**src/rtl/capture_sequencer.sv**
```systemverilog
// Capture sequencer: issues NUM_BLOCKS S2MM then NUM_BLOCKS MM2S datamover commands over a ring buffer.
// Define SEQ_TAG_CHECK_EN to treat a status whose tag nibble differs from the issued tag as an error.
module capture_sequencer #(
    parameter logic [31:0] BASE_ADDR  = 32'h0000_0000,
    parameter logic [22:0] BTT        = 23'h00_1000,
    parameter int          NUM_BLOCKS = 4,
    parameter int          RST_CYCLES = 8
) (
    input  logic        clk,
    input  logic        reset,
    input  logic        start,
    output logic        busy,
    output logic        done,
    output logic        err,
    output logic [7:0]  last_sts,
    output logic        m_axis_s2mm_cmdsts_aresetn,
    output logic        m_axis_mm2s_cmdsts_aresetn,
    output logic [71:0] S_AXIS_S2MM_CMD_tdata,
    output logic        S_AXIS_S2MM_CMD_tvalid,
    input  logic        S_AXIS_S2MM_CMD_tready,
    output logic [71:0] S_AXIS_MM2S_CMD_tdata,
    output logic        S_AXIS_MM2S_CMD_tvalid,
    input  logic        S_AXIS_MM2S_CMD_tready,
    input  logic [7:0]  M_AXIS_S2MM_STS_tdata,
    input  logic        M_AXIS_S2MM_STS_tkeep,
    input  logic        M_AXIS_S2MM_STS_tlast,
    input  logic        M_AXIS_S2MM_STS_tvalid,
    output logic        M_AXIS_S2MM_STS_tready,
    input  logic [7:0]  M_AXIS_MM2S_STS_tdata,
    input  logic        M_AXIS_MM2S_STS_tkeep,
    input  logic        M_AXIS_MM2S_STS_tlast,
    input  logic        M_AXIS_MM2S_STS_tvalid,
    output logic        M_AXIS_MM2S_STS_tready
);

    typedef enum logic [2:0] {IDLE, WR_CMD, WR_STS, RD_CMD, RD_STS, DONE, ERROR} state_t;

    localparam logic [15:0] LAST_BLK = 16'(NUM_BLOCKS - 1);
    localparam logic [15:0] RST_LAST = 16'(RST_CYCLES - 1);

    state_t      state, state_nxt;
    logic [31:0] addr;
    logic [15:0] blk;
    logic [3:0]  tag;
    logic        err_q;
    logic [7:0]  sts_q;
    logic [15:0] rst_cnt;
    logic        cmdsts_rstn;

    logic        sts_valid;
    logic [7:0]  sts_data;
    logic        tag_ok;
    logic        sts_good;
    logic        last_blk;

    logic unused_sts_sideband;
    assign unused_sts_sideband = ^{M_AXIS_S2MM_STS_tkeep, M_AXIS_S2MM_STS_tlast,
                                   M_AXIS_MM2S_STS_tkeep, M_AXIS_MM2S_STS_tlast};

    // Only the channel whose STS state is active is accepted; the other stays pending.
    assign sts_valid = (state == WR_STS) ? M_AXIS_S2MM_STS_tvalid :
                       (state == RD_STS) ? M_AXIS_MM2S_STS_tvalid : 1'b0;
    assign sts_data  = (state == RD_STS) ? M_AXIS_MM2S_STS_tdata : M_AXIS_S2MM_STS_tdata;

`ifdef SEQ_TAG_CHECK_EN
    assign tag_ok = (sts_data[3:0] == tag);
`else
    assign tag_ok = 1'b1;
`endif

    assign sts_good = sts_data[7] && (sts_data[6:4] == 3'b000) && tag_ok;
    assign last_blk = (blk == LAST_BLK);

    always_ff @(posedge clk or posedge reset) begin
        if (reset) state <= IDLE;
        else       state <= state_nxt;
    end

    always_comb begin
        state_nxt = state;
        case (state)
            IDLE:    if (start) state_nxt = WR_CMD;
            WR_CMD:  if (S_AXIS_S2MM_CMD_tready) state_nxt = WR_STS;
            WR_STS:  if (sts_valid) state_nxt = !sts_good ? ERROR : (last_blk ? RD_CMD : WR_CMD);
            RD_CMD:  if (S_AXIS_MM2S_CMD_tready) state_nxt = RD_STS;
            RD_STS:  if (sts_valid) state_nxt = !sts_good ? ERROR : (last_blk ? DONE : RD_CMD);
            DONE:    state_nxt = IDLE;
            ERROR:   if (rst_cnt == RST_LAST) state_nxt = IDLE;
            default: state_nxt = IDLE;
        endcase
    end

    always_ff @(posedge clk or posedge reset) begin
        if (reset) begin
            addr        <= BASE_ADDR;
            blk         <= '0;
            tag         <= '0;
            err_q       <= 1'b0;
            sts_q       <= '0;
            rst_cnt     <= '0;
            cmdsts_rstn <= 1'b0;
        end else begin
            cmdsts_rstn <= 1'b1;
            rst_cnt     <= (state == ERROR) ? rst_cnt + 16'd1 : 16'd0;
            if (state == IDLE && start) begin
                addr  <= BASE_ADDR;
                blk   <= '0;
                tag   <= '0;
                err_q <= 1'b0;
            end
            if (sts_valid) begin
                sts_q <= sts_data;
                if (!sts_good) begin
                    err_q <= 1'b1;
                end else if (last_blk) begin
                    addr <= BASE_ADDR;
                    blk  <= '0;
                    tag  <= '0;
                end else begin
                    // 32-bit add wraps naturally past the top of the address space.
                    addr <= addr + {9'b0, BTT};
                    blk  <= blk + 16'd1;
                    tag  <= tag + 4'd1;
                end
            end
        end
    end

    assign busy     = (state != IDLE);
    assign done     = (state == DONE);
    assign err      = err_q;
    assign last_sts = sts_q;

    assign m_axis_s2mm_cmdsts_aresetn = cmdsts_rstn && (state != ERROR);
    assign m_axis_mm2s_cmdsts_aresetn = cmdsts_rstn && (state != ERROR);

    assign S_AXIS_S2MM_CMD_tdata  = {4'h0, tag, addr, 8'h00, 1'b1, BTT};
    assign S_AXIS_MM2S_CMD_tdata  = {4'h0, tag, addr, 8'h00, 1'b1, BTT};
    assign S_AXIS_S2MM_CMD_tvalid = (state == WR_CMD);
    assign S_AXIS_MM2S_CMD_tvalid = (state == RD_CMD);
    assign M_AXIS_S2MM_STS_tready = (state == WR_STS);
    assign M_AXIS_MM2S_STS_tready = (state == RD_STS);

endmodule

```
**config.mk**
```make
export PLATFORM = asap7
export DESIGN_NAME = capture_sequencer
export DESIGN_NICKNAME = d
export VERILOG_FILES = /design/src/rtl/capture_sequencer.sv
export SDC_FILE = /design/constraint.sdc
export NUM_CORES = 1
export LEC_CHECK = 0
export BUFFER_PORTS_ARGS = -buffer_cell BUFx2_ASAP7_75t_R
export CORE_AREA = 1 1 16.2 10.4
export CORNER = TC
export CTS_BUF_LIST = BUFx8_ASAP7_75t_R
export DETAILED_ROUTE_END_ITERATION = 8
export DIE_AREA = 0 0 17.2 11.4
export PLACE_DENSITY = 0.86
export SETUP_SLACK_MARGIN = 20.0
export SYNTH_ARGS = -nofsm -noshare
export SYNTH_HDL_FRONTEND = slang
export SYNTH_SLANG_ARGS = --single-unit
```
**constraint.sdc**
```tcl
# times in ps, capacitances in fF
create_clock -name clk -period 410 [get_ports clk]
set_clock_uncertainty 15 [all_clocks]
set_input_delay 41 -clock clk [delete_from_list [all_inputs] [get_ports clk]]
set_output_delay 41 -clock clk [all_outputs]
set_load 5 [all_outputs]
```
==> tab_implementation.tex, run 1 <==
\begin{tabular}{lr}
\hline
Metric & Value \\
\hline
\multicolumn{2}{l}{\textbf{Detailed routing}} \\
\quad M4 wire length & 168 µm \\
\quad Final antenna-violating net count & 0 \\
\quad First-pass iteration count of the detailed router & 4 \\
\quad Drc violations & 0 \\
\quad M3 routed wirelength & between 600 and 700 µm \\
\quad Total wire length & $\sim$1400 µm \\
\quad Vias per Instance & 6.67 \\
\quad Length of routed wiring on M2 & just under 500 µm \\
\quad Via total after detailed routing & between 5000 and 6000 \\
\quad DRC marker count from the first detailed-route iteration & roughly 160 \\
\quad WL per Instance & around 1.8 µm \\
\multicolumn{2}{l}{\textbf{Global route}} \\
\quad All-Layer GR Usage & 0.0869 \\
\quad Grt ovf & 0 \\
\quad Wire length of the first global-routing pass & approximately 2300 µm \\
\quad Maximum number of pins on one net before global-route repair & 46 \\
\quad Number of global-route vias before repair & 4892 \\
\multicolumn{2}{l}{\textbf{Final layout}} \\
\quad FF/Latch Area & around 31 µm² \\
\quad Number of diodes & 0 \\
\quad Synthesis-to-finish area growth & 14.7\% \\
\quad Post-route standard cell area excluding fillers & between 80 and 90 µm² \\
\quad Number of nets in the final layout & between 700 and 800 \\
\quad Share of layout cells above drive strength 1 & 0.273 \\
\quad Footprint of the multi-input gates & slightly below 30 µm² \\
\quad Filler instances & between 600 and 700 \\
\multicolumn{2}{l}{\textbf{Worst setup path}} \\
\quad CP peak stage delay & 73 ps \\
\quad Worst R2R Setup Slack & between 20 and 30 ps \\
\quad Reg-to-reg critical path endpoint & rst\_cnt[15]\$\_DFF\_PP0\_ \\
\quad CP max-delay cell & DFFASRHQNx1\_ASAP7\_75t\_R \\
\quad Crit path required time & roughly 430 ps \\
\quad Critical path buffer and inverter count & 0 \\
\quad Reg2Reg Launch Point & rst\_cnt[1]\$\_DFF\_PP0\_ \\
\quad Crit path arrival time & $\sim$400 ps \\
\quad Logic depth of the worst register-to-register path & 6 \\
\quad Type of the setup path with the least slack & reg -> reg \\
\quad Largest driver fanout on the critical path & 5 \\
\quad Sort of element at the end of the critical path & flop \\
\quad Cells along the critical path & OR5x1 > OR5x1 > OR3x1 > OR3x1 > XOR2x2 > AND2x4 \\
\quad Kind of cell with the highest combined delay on the critical path & simple AND/OR/NAND/NOR gates \\
\quad Crit start category & flop \\
\quad Worst setup startpoint & rst\_cnt[1]\$\_DFF\_PP0\_ \\
\multicolumn{2}{l}{\textbf{CTS}} \\
\quad Worst-path clk slew & 17 ps \\
\quad Worst-Skew Late Latency & 54 ps \\
\quad H-Tree Depth & 3 \\
\quad Clock tree from TritonCTS & built \\
\quad CTS root buffer & BUFx8\_ASAP7\_75t\_R \\
\quad Clock sink count & a little over 80 \\
\quad Number of buffers created by CTS & 9 \\
\quad Hold\_buf cts & 0 \\
\quad Worst-case clock buffer depth & 2 \\
\multicolumn{2}{l}{\textbf{Timing}} \\
\quad Setup repair after global routing missed its margin & true \\
\quad Total Negative Setup Slacks & 0 ps \\
\quad Transition at the pin with the smallest max-transition slack & around 170 ps \\
\quad Setup Viol. Count Final & 0 \\
\quad Period Utilization, post-route & 0.931 \\
\quad Relative slew slack & 0.479 \\
\quad Achievable frequency & between 2000 and 3000 MHz \\
\quad Number of hold violations in the final report & 0 \\
\quad Number of max-slew violations in the final report & 0 \\
\quad Shortest clock period the worst path allows after layout & roughly 380 ps \\
\multicolumn{2}{l}{\textbf{Die}} \\
\quad Top-level I/O count & about 190 \\
\quad Die extent in y & about 11 µm \\
\quad Horizontal die dimension & approximately 17 µm \\
\quad Rows & 34 \\
\quad Core region area & around 140 µm² \\
\quad DIE AREA & 196 µm² \\
\quad Initial standard-cell utilization of the core & 0.517 \\
\multicolumn{2}{l}{\textbf{Placement}} \\
\quad Dpl hpwl & approximately 1100 µm \\
\quad Last weighted congestion value of the routability-driven placer & between 0.5 and 0.6 \\
\quad Number of buffers inserted by port buffering & 111 \\
\quad Area post-placement & 80.2 µm² \\
\multicolumn{2}{l}{\textbf{Yosys}} \\
\quad Most common cell in the netlist & BUFx2\_ASAP7\_75t\_R \\
\quad Most common flop cell mapped by yosys & DFFASRHQNx1\_ASAP7\_75t\_R \\
\quad Mean post-synth cell area & 0.127 µm² \\
\quad Cell types occupying the most area after synthesis & DFFASRHQNx1\_ASAP7\_75t\_R (43\%), BUFx2\_ASAP7\_75t\_R (12\%), AO21x1\_ASAP7\_75t\_R (4.5\%) \\
\quad Fraction of post-synthesis cell area in the top cell type by area & 0.427 \\
\quad Cell taking the most area after synthesis & DFFASRHQNx1\_ASAP7\_75t\_R \\
\quad Gate count of the mapped netlist & approximately 570 \\
\quad Syn Std Cell Area & approximately 70 µm² \\
\quad Distinct cell type count after synthesis & 35 \\
\quad Number of warnings issued by yosys & 1 \\
\quad Proportion of synthesized chip area in sequential cells & 0.427 \\
\quad Number of register bits inferred by synthesis & roughly 80 \\
\quad Post-synth ARST share & 1.00 \\
\quad Synth cell count leaders & BUFx2\_ASAP7\_75t\_R (120), DFFASRHQNx1\_ASAP7\_75t\_R (81), INVx1\_ASAP7\_75t\_R (65) \\
\multicolumn{2}{l}{\textbf{Power}} \\
\quad Peak supply drop & 4.54 mV \\
\quad Static leakage & around 60 nW \\
\quad Pwr/cell area & roughly 9800 nW/µm² \\
\quad Overall Power & between 0.0008 and 0.0009 W \\
\multicolumn{2}{l}{\textbf{Worst hold path}} \\
\quad Worst min path class & in -> reg \\
\quad Startpoint of the worst hold path & S\_AXIS\_S2MM\_CMD\_tready \\
\quad Hold Path Sink & state[0]\$\_DFFE\_PP0P\_ \\
\quad Number of cells on the worst hold path & 3 \\
\multicolumn{2}{l}{\textbf{Flow run}} \\
\quad Number of max-cap violations & 0 \\
\multicolumn{2}{l}{\textbf{Outcome}} \\
\quad Outcome & finished, final reports clean \\
\hline
\end{tabular}
-- cells by family (layout without fill, tap and decap cells) --
logic type / Yosys count / in the layout / synth area share
flip-flops: 81 / 81 / 0.427
buffers and inverters: 193 / 203 / 0.172
other: 2 / 154 / 0.00122
XOR/XNOR: 7 / 7 / 0.0156
AO/OA/AOI/OAI: 113 / 113 / 0.171
AND/OR/NAND/NOR: 170 / 170 / 0.214
-- layout by cell type (no fill, tap or decap), types with 3 or more instances in the layout --
master and instances:
XOR2x2_ASAP7_75t_R 5, BUFx3_ASAP7_75t_R 8, BUFx2_ASAP7_75t_R 111, AOI21x1_ASAP7_75t_R 10, OR4x1_ASAP7_75t_R 7, AO32x1_ASAP7_75t_R 9
AND3x1_ASAP7_75t_R 34, TIEHIx1_ASAP7_75t_R 86, OR2x2_ASAP7_75t_R 13, OR5x1_ASAP7_75t_R 4, OAI22x1_ASAP7_75t_R 3, AND2x2_ASAP7_75t_R 13
TIELOx1_ASAP7_75t_R 68, NOR2x1_ASAP7_75t_R 26, BUFx8_ASAP7_75t_R 10, OR3x1_ASAP7_75t_R 35, OAI21x1_ASAP7_75t_R 22, OA21x2_ASAP7_75t_R 21
NAND2x1_ASAP7_75t_R 26, AND4x1_ASAP7_75t_R 7, DFFASRHQNx1_ASAP7_75t_R 81, AO21x1_ASAP7_75t_R 37, INVx1_ASAP7_75t_R 64, INVx2_ASAP7_75t_R 4
AO221x1_ASAP7_75t_R 3
-- flip-flops by register name, summed over array words and instances, names as in the netlist --
signal and count:
rst_cnt 16, tag 4, addr 32, state 3, cmdsts_rstn 1, err 1, last_sts 8, blk 16
-- routing by layer --
| metal | share of wire | vias up | track usage |
|---|---|---|---|
| M1 | - | 1933 | - |
| M2 | 0.35 | 2828 | 0.193 |
| M3 | 0.47 | 434 | 0.162 |
| M4 | 0.12 | 117 | 0.0332 |
| M5 | 0.061 | 0 | 0.0413 |
| M6 | 0 | 0 | 0 |
| M7 | 0 | - | 0 |
-- worst max path at each step --
stage | endpoint | slack [ps] | cells past startpoint
2_1_floorplan | rst_cnt[15]$_DFF_PP0_ | 52 | 6
3_3_place_gp | addr[28]$_DFF_PP0_ | 37 | 7
3_5_place_dp | addr[24]$_DFF_PP0_ | 30 | 7
4_1_cts | rst_cnt[15]$_DFF_PP0_ | 29 | 6
5_1_grt | addr[29]$_DFF_PP0_ | 20 | 7
6_report | rst_cnt[15]$_DFF_PP0_ | 28 | 6
-- final cells by class --
type                    count  share of cell area
flip-flops and latches     81               0.372
multi-input cells         290               0.349
repair buffers            122               0.112
tie cells                 154              0.0816
inverters                  65              0.0348
well taps                  68              0.0240
clock buffers              10              0.0212
clock inverters             6             0.00495
-- power by group --
group / internal, W / switching (W) / total, W
combinational: 0.000151 / 0.000233 / 0.000384
sequential: 0.000211 / 0.0000441 / 0.000255
clock: 0.0000877 / 0.0000832 / 0.000171
total: 0.000449 / 0.000360 / 0.000810
-- timing repair --
| item | CTS | global route |
|---|---|---|
| setup buffers | 0 | 2 |
| endpoints found under the setup margin | 0 | 10 |
| gates resized for setup | 0 | 2 |
-- metrics by stage --
step	setup slack, ps	std cells	utilization	hold slack [ps]
after CTS	29.2	794	0.591	1.74
after floorplan	51.7	718	-	40.2
after detailed placement	29.8	778	0.575	44.2
final	28.5	796	0.592	2.44
after global placement	37.2	778	0.575	44.5
after global routing	19.6	796	0.592	0.620
-- tightest hold or removal path, stage by stage --
cell and delay, ps:
BUFx2_ASAP7_75t_R 14, OA21x2_ASAP7_75t_R 21, OAI21x1_ASAP7_75t_R 8
(Power assumes the default switching activity.)
==> inputs of run 2 (changes only) <==
- CELL_PAD_IN_SITES_DETAIL_PLACEMENT: unset -> 2
- CELL_PAD_IN_SITES_GLOBAL_PLACEMENT: unset -> 2
- CORE_AREA: 1 1 16.2 10.4 -> 1 1 20.2 12.8
- DIE_AREA: 0 0 17.2 11.4 -> 0 0 21.2 13.8
- PLACE_DENSITY: 0.86 -> 0.87
==> tab_implementation.tex, run 2 (synthesis results as in run 1) <==
\begin{tabular}{lr}
\hline
Metric & Value \\
\hline
\multicolumn{2}{l}{\textbf{Outcome}} \\
\quad Outcome & finished, final reports clean (unchanged) \\
\multicolumn{2}{l}{\textbf{Worst setup path}} \\
\quad CP peak stage delay & 77 ps (was 73 ps) \\
\quad Crit start category & flop (unchanged) \\
\quad Worst R2R Setup Slack & 39 ps (was 28 ps) \\
\quad Crit path arrival time & 393 ps (was 403 ps) \\
\quad Cell seen most often among critical-path stages & AO21x1\_ASAP7\_75t\_R \\
\quad Cells along the critical path & AND2x2 > AO21x1 > AOI22x1 > AND3x2 > BUFx6f > AND4x1 > AO21x1 (was OR5x1 > OR5x1 > OR3x1 > OR3x1 > XOR2x2 > AND2x4) \\
\quad Crit path required time & 432 ps (about the same) \\
\quad Reg-to-reg critical path endpoint & addr[29]\$\_DFF\_PP0\_ (was rst\_cnt[15]\$\_DFF\_PP0\_) \\
\quad Reg2Reg Launch Point & state[0]\$\_DFFE\_PP0P\_ (was rst\_cnt[1]\$\_DFF\_PP0\_) \\
\quad CP max-delay cell & DFFASRHQNx1\_ASAP7\_75t\_R (unchanged) \\
\quad Sort of element at the end of the critical path & flop (unchanged) \\
\quad Worst setup startpoint & state[0]\$\_DFFE\_PP0P\_ (was rst\_cnt[1]\$\_DFF\_PP0\_) \\
\quad Type of the setup path with the least slack & reg -> reg (unchanged) \\
\quad Logic depth of the worst register-to-register path & 7 (was 6) \\
\quad Largest driver fanout on the critical path & 27 (was 5) \\
\multicolumn{2}{l}{\textbf{CTS}} \\
\quad Clock sink count & 81 (unchanged) \\
\quad Worst-Skew Late Latency & 56 ps (was 54 ps) \\
\quad Worst-path clk slew & 16 ps (was 17 ps) \\
\quad CTS root buffer & BUFx8\_ASAP7\_75t\_R (unchanged) \\
\quad Worst-case clock buffer depth & 2 (unchanged) \\
\quad Number of buffers created by CTS & 9 (unchanged) \\
\quad H-Tree Depth & 3 (unchanged) \\
\quad Clock tree from TritonCTS & built (unchanged) \\
\multicolumn{2}{l}{\textbf{Die}} \\
\quad Top-level I/O count & 188 (unchanged) \\
\quad Core region area & 223 µm² (was 139 µm²) \\
\quad DIE AREA & 293 µm² (was 196 µm²) \\
\quad Die extent in y & 13.8 µm (was 11.4 µm) \\
\quad Initial standard-cell utilization of the core & 0.323 (was 0.517) \\
\quad Horizontal die dimension & 21.2 µm (was 17.2 µm) \\
\quad Rows & 43 (was 34) \\
\multicolumn{2}{l}{\textbf{Global route}} \\
\quad All-Layer GR Usage & 0.0672 (was 0.0869) \\
\quad Number of global-route vias before repair & 5075 (was 4892) \\
\quad Wire length of the first global-routing pass & 2550 µm (was 2280 µm) \\
\quad Maximum number of pins on one net before global-route repair & 54 (was 46) \\
\quad Grt ovf & 0 (unchanged) \\
\multicolumn{2}{l}{\textbf{Timing}} \\
\quad Achievable frequency & 2690 MHz (was 2620 MHz) \\
\quad Number of max-slew violations in the final report & 0 (unchanged) \\
\quad Period Utilization, post-route & 0.906 (was 0.931) \\
\quad Shortest clock period the worst path allows after layout & 371 ps (was 382 ps) \\
\quad Setup WS post-layout & 38.6 ps (was 28.5 ps) \\
\quad Total Negative Setup Slacks & 0 ps (unchanged) \\
\quad Transition at the pin with the smallest max-transition slack & 149 ps (was 167 ps) \\
\quad Relative slew slack & 0.535 (was 0.479) \\
\quad Number of hold violations in the final report & 0 (unchanged) \\
\quad Setup repair after global routing missed its margin & false (was true) \\
\quad Setup Viol. Count Final & 0 (unchanged) \\
\multicolumn{2}{l}{\textbf{Detailed routing}} \\
\quad Via total after detailed routing & 5245 (was 5312) \\
\quad Final antenna-violating net count & 0 (unchanged) \\
\quad Total wire length & 1620 µm (was 1420 µm) \\
\quad Vias per Instance & 6.42 (was 6.67) \\
\quad M3 routed wirelength & 710 µm (was 670 µm) \\
\quad Drc violations & 0 (unchanged) \\
\quad WL per Instance & 1.98 µm (was 1.79 µm) \\
\quad DRC marker count from the first detailed-route iteration & 128 (was 163) \\
\quad M4 wire length & 100 µm (was 168 µm) \\
\quad First-pass iteration count of the detailed router & 3 (was 4) \\
\quad Length of routed wiring on M2 & 703 µm (was 496 µm) \\
\multicolumn{2}{l}{\textbf{Final layout}} \\
\quad Number of nets in the final layout & 753 (was 750) \\
\quad Most common cell after layout, fill and taps aside & BUFx2\_ASAP7\_75t\_R (unchanged) \\
\quad Largest registers ranked by flip-flop count & addr x32, blk x16, rst\_cnt x16 (unchanged) \\
\quad Top register by number of flip-flops & addr (unchanged) \\
\quad FF/Latch Area & 30.7 µm² (unchanged) \\
\quad Number of diodes & 0 (unchanged) \\
\quad Top library cells by usage in the layout, fill and taps aside & BUFx2\_ASAP7\_75t\_R (112), TIEHIx1\_ASAP7\_75t\_R (86), DFFASRHQNx1\_ASAP7\_75t\_R (81) (was BUFx2\_ASAP7\_75t\_R (111), TIEHIx1\_ASAP7\_75t\_R (86), DFFASRHQNx1\_ASAP7\_75t\_R (81)) \\
\quad Share of layout cells above drive strength 1 & 0.279 (was 0.273) \\
\quad Filler instances & 1403 (was 691) \\
\quad Largest register FFs & 32 (unchanged) \\
\quad Footprint of the multi-input gates & 28.9 µm² (was 28.8 µm²) \\
\quad Synthesis-to-finish area growth & 15.8\% (was 14.7\%) \\
\multicolumn{2}{l}{\textbf{Power}} \\
\quad Pwr/cell area & 9880 nW/µm² (was 9810 nW/µm²) \\
\quad Switching Share & 0.450 (was 0.445) \\
\quad Clock share of power & 0.218 (was 0.211) \\
\quad Peak supply drop & 3.34 mV (was 4.54 mV) \\
\quad Switching power of the nets & 0.000371 W (was 0.000360 W) \\
\quad Proportion of power drawn by combinational gates & 0.474 (about the same) \\
\quad Internal Power & 0.000453 W (was 0.000449 W) \\
\quad Sequential Power Share & 0.307 (was 0.315) \\
\quad Static leakage & 61.5 nW (was 60.9 nW) \\
\multicolumn{2}{l}{\textbf{Worst hold path}} \\
\quad Startpoint of the worst hold path & S\_AXIS\_S2MM\_CMD\_tready (unchanged) \\
\quad Worst min path class & in -> reg (unchanged) \\
\quad Hold Path Sink & state[0]\$\_DFFE\_PP0P\_ (unchanged) \\
\quad Number of cells on the worst hold path & 3 (unchanged) \\
\multicolumn{2}{l}{\textbf{Placement}} \\
\quad Worst setup slack before clock tree synthesis & 25.0 ps (was 29.8 ps) \\
\quad Number of buffers inserted by port buffering & 111 (unchanged) \\
\quad Last weighted congestion value of the routability-driven placer & 0.529 (was 0.562) \\
\quad Dpl hpwl & 1270 µm (was 1110 µm) \\
\multicolumn{2}{l}{\textbf{Flow run}} \\
\quad Number of max-cap violations & 0 (unchanged) \\
\hline
\end{tabular}
## run 2: metal layers
metal	vias up	global-route usage
M3	281	0.119
M5	2	0.0285
M1	1939	-
M6	2	0
M7	-	0
M2	2887	0.159
M4	134	0.0262
## run 2: per-stage QoR
stage | hold slack (ps) | power [W] | instance area (µm²) | instances | util
finish | 4.27 | 0.000824 | 83.4 | 817 | 0.375
global route | 1.50 | 0.000861 | 83.4 | 817 | 0.375
CTS | 0.947 | 0.000831 | 83.3 | 817 | 0.374
detailed placement | 42.4 | 0.000650 | 81.0 | 800 | 0.364
global placement | 42.9 | 0.000645 | 81.0 | 800 | 0.364
floorplan | 40.2 | 0.000593 | 78.6 | 718 | -
## run 2: worst max-delay path, delay by kind of cell, from the launching register on
kind	cells	cell delay, ps
AO/OA/AOI/OAI	3	78
buffers and inverters	1	36
flip-flops	1	77
AND/OR/NAND/NOR	3	135
## run 2: power by group through the flow
| stage | Combinational (W) | Clock [W] | Sequential (W) |
|---|---|---|---|
| after floorplan | 0.000341 | 0 | 0.000252 |
| after global placement | 0.000389 | 0 | 0.000257 |
| after detailed placement | 0.000392 | 0 | 0.000257 |
| after CTS | 0.000393 | 0.000185 | 0.000254 |
| after global routing | 0.000412 | 0.000192 | 0.000257 |
| final | 0.000391 | 0.000180 | 0.000253 |
## run 2: worst max-delay path by stage
stage / endpoint / slack [ps] / depth (start not counted)
after detailed placement: addr[3]$_DFFE_PP0P_ / 25 / 6
final: addr[29]$_DFF_PP0_ / 39 / 7
after global placement: addr[2]$_DFFE_PP0P_ / 31 / 6
after global routing: addr[6]$_DFFE_PP0P_ / 21 / 6
after floorplan: rst_cnt[15]$_DFF_PP0_ / 52 / 6
after CTS: addr[3]$_DFFE_PP0P_ / 23 / 6
## run 2: timing repair
item,4_1_cts,5_1_grt
gates resized for setup,0,3
hold endpoints to repair,13,0
hold buffers,1,0
endpoints found under the setup margin,0,20
setup buffers,0,0
## run 2: final cells by class
type                       count  share of cell area
clock inverter                 6             0.00612
sequential                    81               0.368
inverter                      65              0.0343
tap                           86              0.0301
tie                          154              0.0808
clock buffer                  10              0.0210
multi-input combinational    290               0.346
timing repair buffer         125               0.113
==> inputs of run 3 (changes only) <==
- PLACE_DENSITY: 0.87 -> 0.86
==> tab_implementation.tex, run 3 (synthesis results as in run 1) <==
\begin{tabular}{lr}
\hline
Metric & Value \\
\hline
\multicolumn{2}{l}{\textbf{Timing}} \\
\quad Achievable frequency & 2650 MHz (was 2690 MHz) \\
\quad Setup repair after global routing missed its margin & false (unchanged) \\
\quad Setup Viol. Count Final & 0 (unchanged) \\
\quad Period Utilization, post-route & 0.920 (was 0.906) \\
\quad Transition at the pin with the smallest max-transition slack & 156 ps (was 149 ps) \\
\quad Relative slew slack & 0.511 (was 0.535) \\
\quad Number of max-slew violations in the final report & 0 (unchanged) \\
\quad Setup WS post-layout & 32.8 ps (was 38.6 ps) \\
\quad Number of hold violations in the final report & 0 (unchanged) \\
\quad Shortest clock period the worst path allows after layout & 377 ps (was 371 ps) \\
\quad Total Negative Setup Slacks & 0 ps (unchanged) \\
\multicolumn{2}{l}{\textbf{CTS}} \\
\quad Number of buffers created by CTS & 9 (unchanged) \\
\quad Worst-Skew Late Latency & 56 ps (about the same) \\
\quad Clock sink count & 81 (unchanged) \\
\quad CTS root buffer & BUFx8\_ASAP7\_75t\_R (unchanged) \\
\quad Worst-case clock buffer depth & 2 (unchanged) \\
\quad Clock tree from TritonCTS & built (unchanged) \\
\quad Worst-path clk slew & 17 ps (was 16 ps) \\
\quad H-Tree Depth & 3 (unchanged) \\
\multicolumn{2}{l}{\textbf{Outcome}} \\
\quad Outcome & finished, final reports clean (unchanged) \\
\multicolumn{2}{l}{\textbf{Die}} \\
\quad Rows & 43 (unchanged) \\
\quad Horizontal die dimension & 21.2 µm (unchanged) \\
\quad Initial standard-cell utilization of the core & 0.323 (unchanged) \\
\quad DIE AREA & 293 µm² (unchanged) \\
\quad Core region area & 223 µm² (unchanged) \\
\quad Top-level I/O count & 188 (unchanged) \\
\quad Die extent in y & 13.8 µm (unchanged) \\
\multicolumn{2}{l}{\textbf{Power}} \\
\quad Clock share of power & 0.212 (was 0.218) \\
\quad Overall Power & 0.000821 W (was 0.000824 W) \\
\quad Switching Share & 0.449 (was 0.450) \\
\quad Static leakage & 61.7 nW (was 61.5 nW) \\
\quad Internal Power & 0.000452 W (was 0.000453 W) \\
\quad Sequential Power Share & 0.312 (was 0.307) \\
\quad Proportion of power drawn by combinational gates & 0.476 (was 0.474) \\
\quad Peak supply drop & 3.91 mV (was 3.34 mV) \\
\quad Switching power of the nets & 0.000369 W (was 0.000371 W) \\
\quad Pwr/cell area & 9830 nW/µm² (was 9880 nW/µm²) \\
\multicolumn{2}{l}{\textbf{Detailed routing}} \\
\quad Via total after detailed routing & 5318 (was 5245) \\
\quad First-pass iteration count of the detailed router & 3 (unchanged) \\
\quad M3 routed wirelength & 765 µm (was 710 µm) \\
\quad Total wire length & 1680 µm (was 1620 µm) \\
\quad WL per Instance & 2.05 µm (was 1.98 µm) \\
\quad Final antenna-violating net count & 0 (unchanged) \\
\quad M4 wire length & 113 µm (was 100 µm) \\
\quad DRC marker count from the first detailed-route iteration & 100 (was 128) \\
\quad Drc violations & 0 (unchanged) \\
\quad Length of routed wiring on M2 & 695 µm (was 703 µm) \\
\quad Vias per Instance & 6.49 (was 6.42) \\
\multicolumn{2}{l}{\textbf{Flow run}} \\
\quad Number of max-cap violations & 0 (unchanged) \\
\multicolumn{2}{l}{\textbf{Worst setup path}} \\
\quad Logic depth of the worst register-to-register path & 7 (unchanged) \\
\quad Reg2Reg Launch Point & state[1]\$\_DFFE\_PP0P\_ (was state[0]\$\_DFFE\_PP0P\_) \\
\quad Crit start category & flop (unchanged) \\
\quad Crit path to & blk[5]\$\_DFF\_PP0\_ (was addr[29]\$\_DFF\_PP0\_) \\
\quad Crit path required time & 433 ps (was 432 ps) \\
\quad Type of the setup path with the least slack & reg -> reg (unchanged) \\
\quad Sort of element at the end of the critical path & flop (unchanged) \\
\quad Largest driver fanout on the critical path & 12 (was 27) \\
\quad Crit path arrival time & 400 ps (was 393 ps) \\
\quad Worst R2R Setup Slack & 33 ps (was 39 ps) \\
\quad Worst setup startpoint & state[1]\$\_DFFE\_PP0P\_ (was state[0]\$\_DFFE\_PP0P\_) \\
\quad Reg-to-reg critical path endpoint & blk[5]\$\_DFF\_PP0\_ (was addr[29]\$\_DFF\_PP0\_) \\
\multicolumn{2}{l}{\textbf{Global route}} \\
\quad All-Layer GR Usage & 0.0698 (was 0.0672) \\
\quad Number of global-route vias before repair & 5112 (was 5075) \\
\quad Grt ovf & 0 (unchanged) \\
\quad Maximum number of pins on one net before global-route repair & 51 (was 54) \\
\quad Wire length of the first global-routing pass & 2630 µm (was 2550 µm) \\
\multicolumn{2}{l}{\textbf{Final layout}} \\
\quad Core utilization of the finished layout & 0.375 (about the same) \\
\quad Share of layout cells above drive strength 1 & 0.279 (about the same) \\
\quad Largest register FFs & 32 (unchanged) \\
\quad Largest registers ranked by flip-flop count & addr x32, blk x16, rst\_cnt x16 (unchanged) \\
\quad Most common cell after layout, fill and taps aside & BUFx2\_ASAP7\_75t\_R (unchanged) \\
\quad Top register by number of flip-flops & addr (unchanged) \\
\quad Top library cells by usage in the layout, fill and taps aside & BUFx2\_ASAP7\_75t\_R (113), TIEHIx1\_ASAP7\_75t\_R (86), DFFASRHQNx1\_ASAP7\_75t\_R (81) (was BUFx2\_ASAP7\_75t\_R (112), TIEHIx1\_ASAP7\_75t\_R (86), DFFASRHQNx1\_ASAP7\_75t\_R (81)) \\
\quad Synthesis-to-finish area growth & 16.0\% (was 15.8\%) \\
\quad Number of nets in the final layout & 756 (was 753) \\
\quad Number of diodes & 0 (unchanged) \\
\multicolumn{2}{l}{\textbf{Placement}} \\
\quad Number of buffers inserted by port buffering & 111 (unchanged) \\
\quad Last weighted congestion value of the routability-driven placer & 0.543 (was 0.529) \\
\quad Worst setup slack before clock tree synthesis & 11.3 ps (was 25.0 ps) \\
\quad Dpl hpwl & 1300 µm (was 1270 µm) \\
\multicolumn{2}{l}{\textbf{Worst hold path}} \\
\quad Worst min path class & in -> reg (unchanged) \\
\quad Number of cells on the worst hold path & 3 (unchanged) \\
\hline
\end{tabular}
run 3: cell types whose count changed in the layout (fill, tap and decap cells not counted), moves of 2 or more:
cell / before / now
INVx4_ASAP7_75t_R: 3 / 1
BUFx3_ASAP7_75t_R: 10 / 13
AND3x2_ASAP7_75t_R: 2 / 0
INVx3_ASAP7_75t_R: 1 / 3
AND3x1_ASAP7_75t_R: 32 / 34
run 3: worst max-delay path, stage by stage, from the launching register on:
cell                     delay, ps
DFFASRHQNx1_ASAP7_75t_R         82
AND2x2_ASAP7_75t_R              48
AND3x1_ASAP7_75t_R              45
INVx1_ASAP7_75t_R               33
OA21x2_ASAP7_75t_R              50
BUFx3_ASAP7_75t_R               41
AO21x1_ASAP7_75t_R              22
OA21x2_ASAP7_75t_R              21
run 3: per-layer routing:
layer	track usage	up-vias	share of wire
M5	0.0289	0	0.063
M4	0.0249	150	0.067
M3	0.126	309	0.46
M2	0.166	2914	0.41
M6	0	0	0
M1	-	1945	-
M7	0	-	0
run 3: cell type report:
class | instances | area (µm²)
Clock buffer | 10 | 1.75
Clock inverter | 6 | 0.408
Fill cell | 1430 | 139
Inverter | 65 | 2.86
Multi-Input combinational cell | 290 | 28.9
Sequential cell | 81 | 30.7
Tap cell | 86 | 2.51
Tie cell | 154 | 6.74
Timing Repair Buffer | 128 | 9.67
run 3: per-stage QoR:
stage / cells / hold WS [ps] / cell area, µm²
after CTS: 816 / 0.749 / 83.2
after global routing: 820 / 7.60 / 83.5
after detailed placement: 799 / 42.9 / 80.9
final: 820 / 10.6 / 83.5
after global placement: 799 / 42.8 / 80.9
after floorplan: 718 / 40.2 / 78.6
run 3: power groups by stage:
stage	combinational (W)	sequential, W	clock, W
2_1_floorplan	0.000341	0.000252	0
3_3_place_gp	0.000384	0.000259	0
3_5_place_dp	0.000387	0.000259	0
4_1_cts	0.000389	0.000256	0.000179
5_1_grt	0.000411	0.000259	0.000186
6_report	0.000391	0.000256	0.000174
run 3: worst min path at each step:
stage / startpoint / end / slack (ps)
after floorplan: err$_DFF_PP0_ / err$_DFF_PP0_ / 40
after global placement: err$_DFF_PP0_ / err$_DFF_PP0_ / 43
after detailed placement: err$_DFF_PP0_ / err$_DFF_PP0_ / 43
after CTS: reset / err$_DFF_PP0_ / 0.7
after global routing: M_AXIS_S2MM_STS_tdata[1] / last_sts[1]$_DFFE_PP0P_ / 8
final: M_AXIS_S2MM_STS_tdata[1] / last_sts[1]$_DFFE_PP0P_ / 11
run 3: timing repair:
item                       4_1_cts  5_1_grt
hold endpoints to repair         1        1
cloned                           0        0
setup buffers                    0        3
setup endpoints to repair       12        8
hold buffers                     1        1
resized for setup                1        0
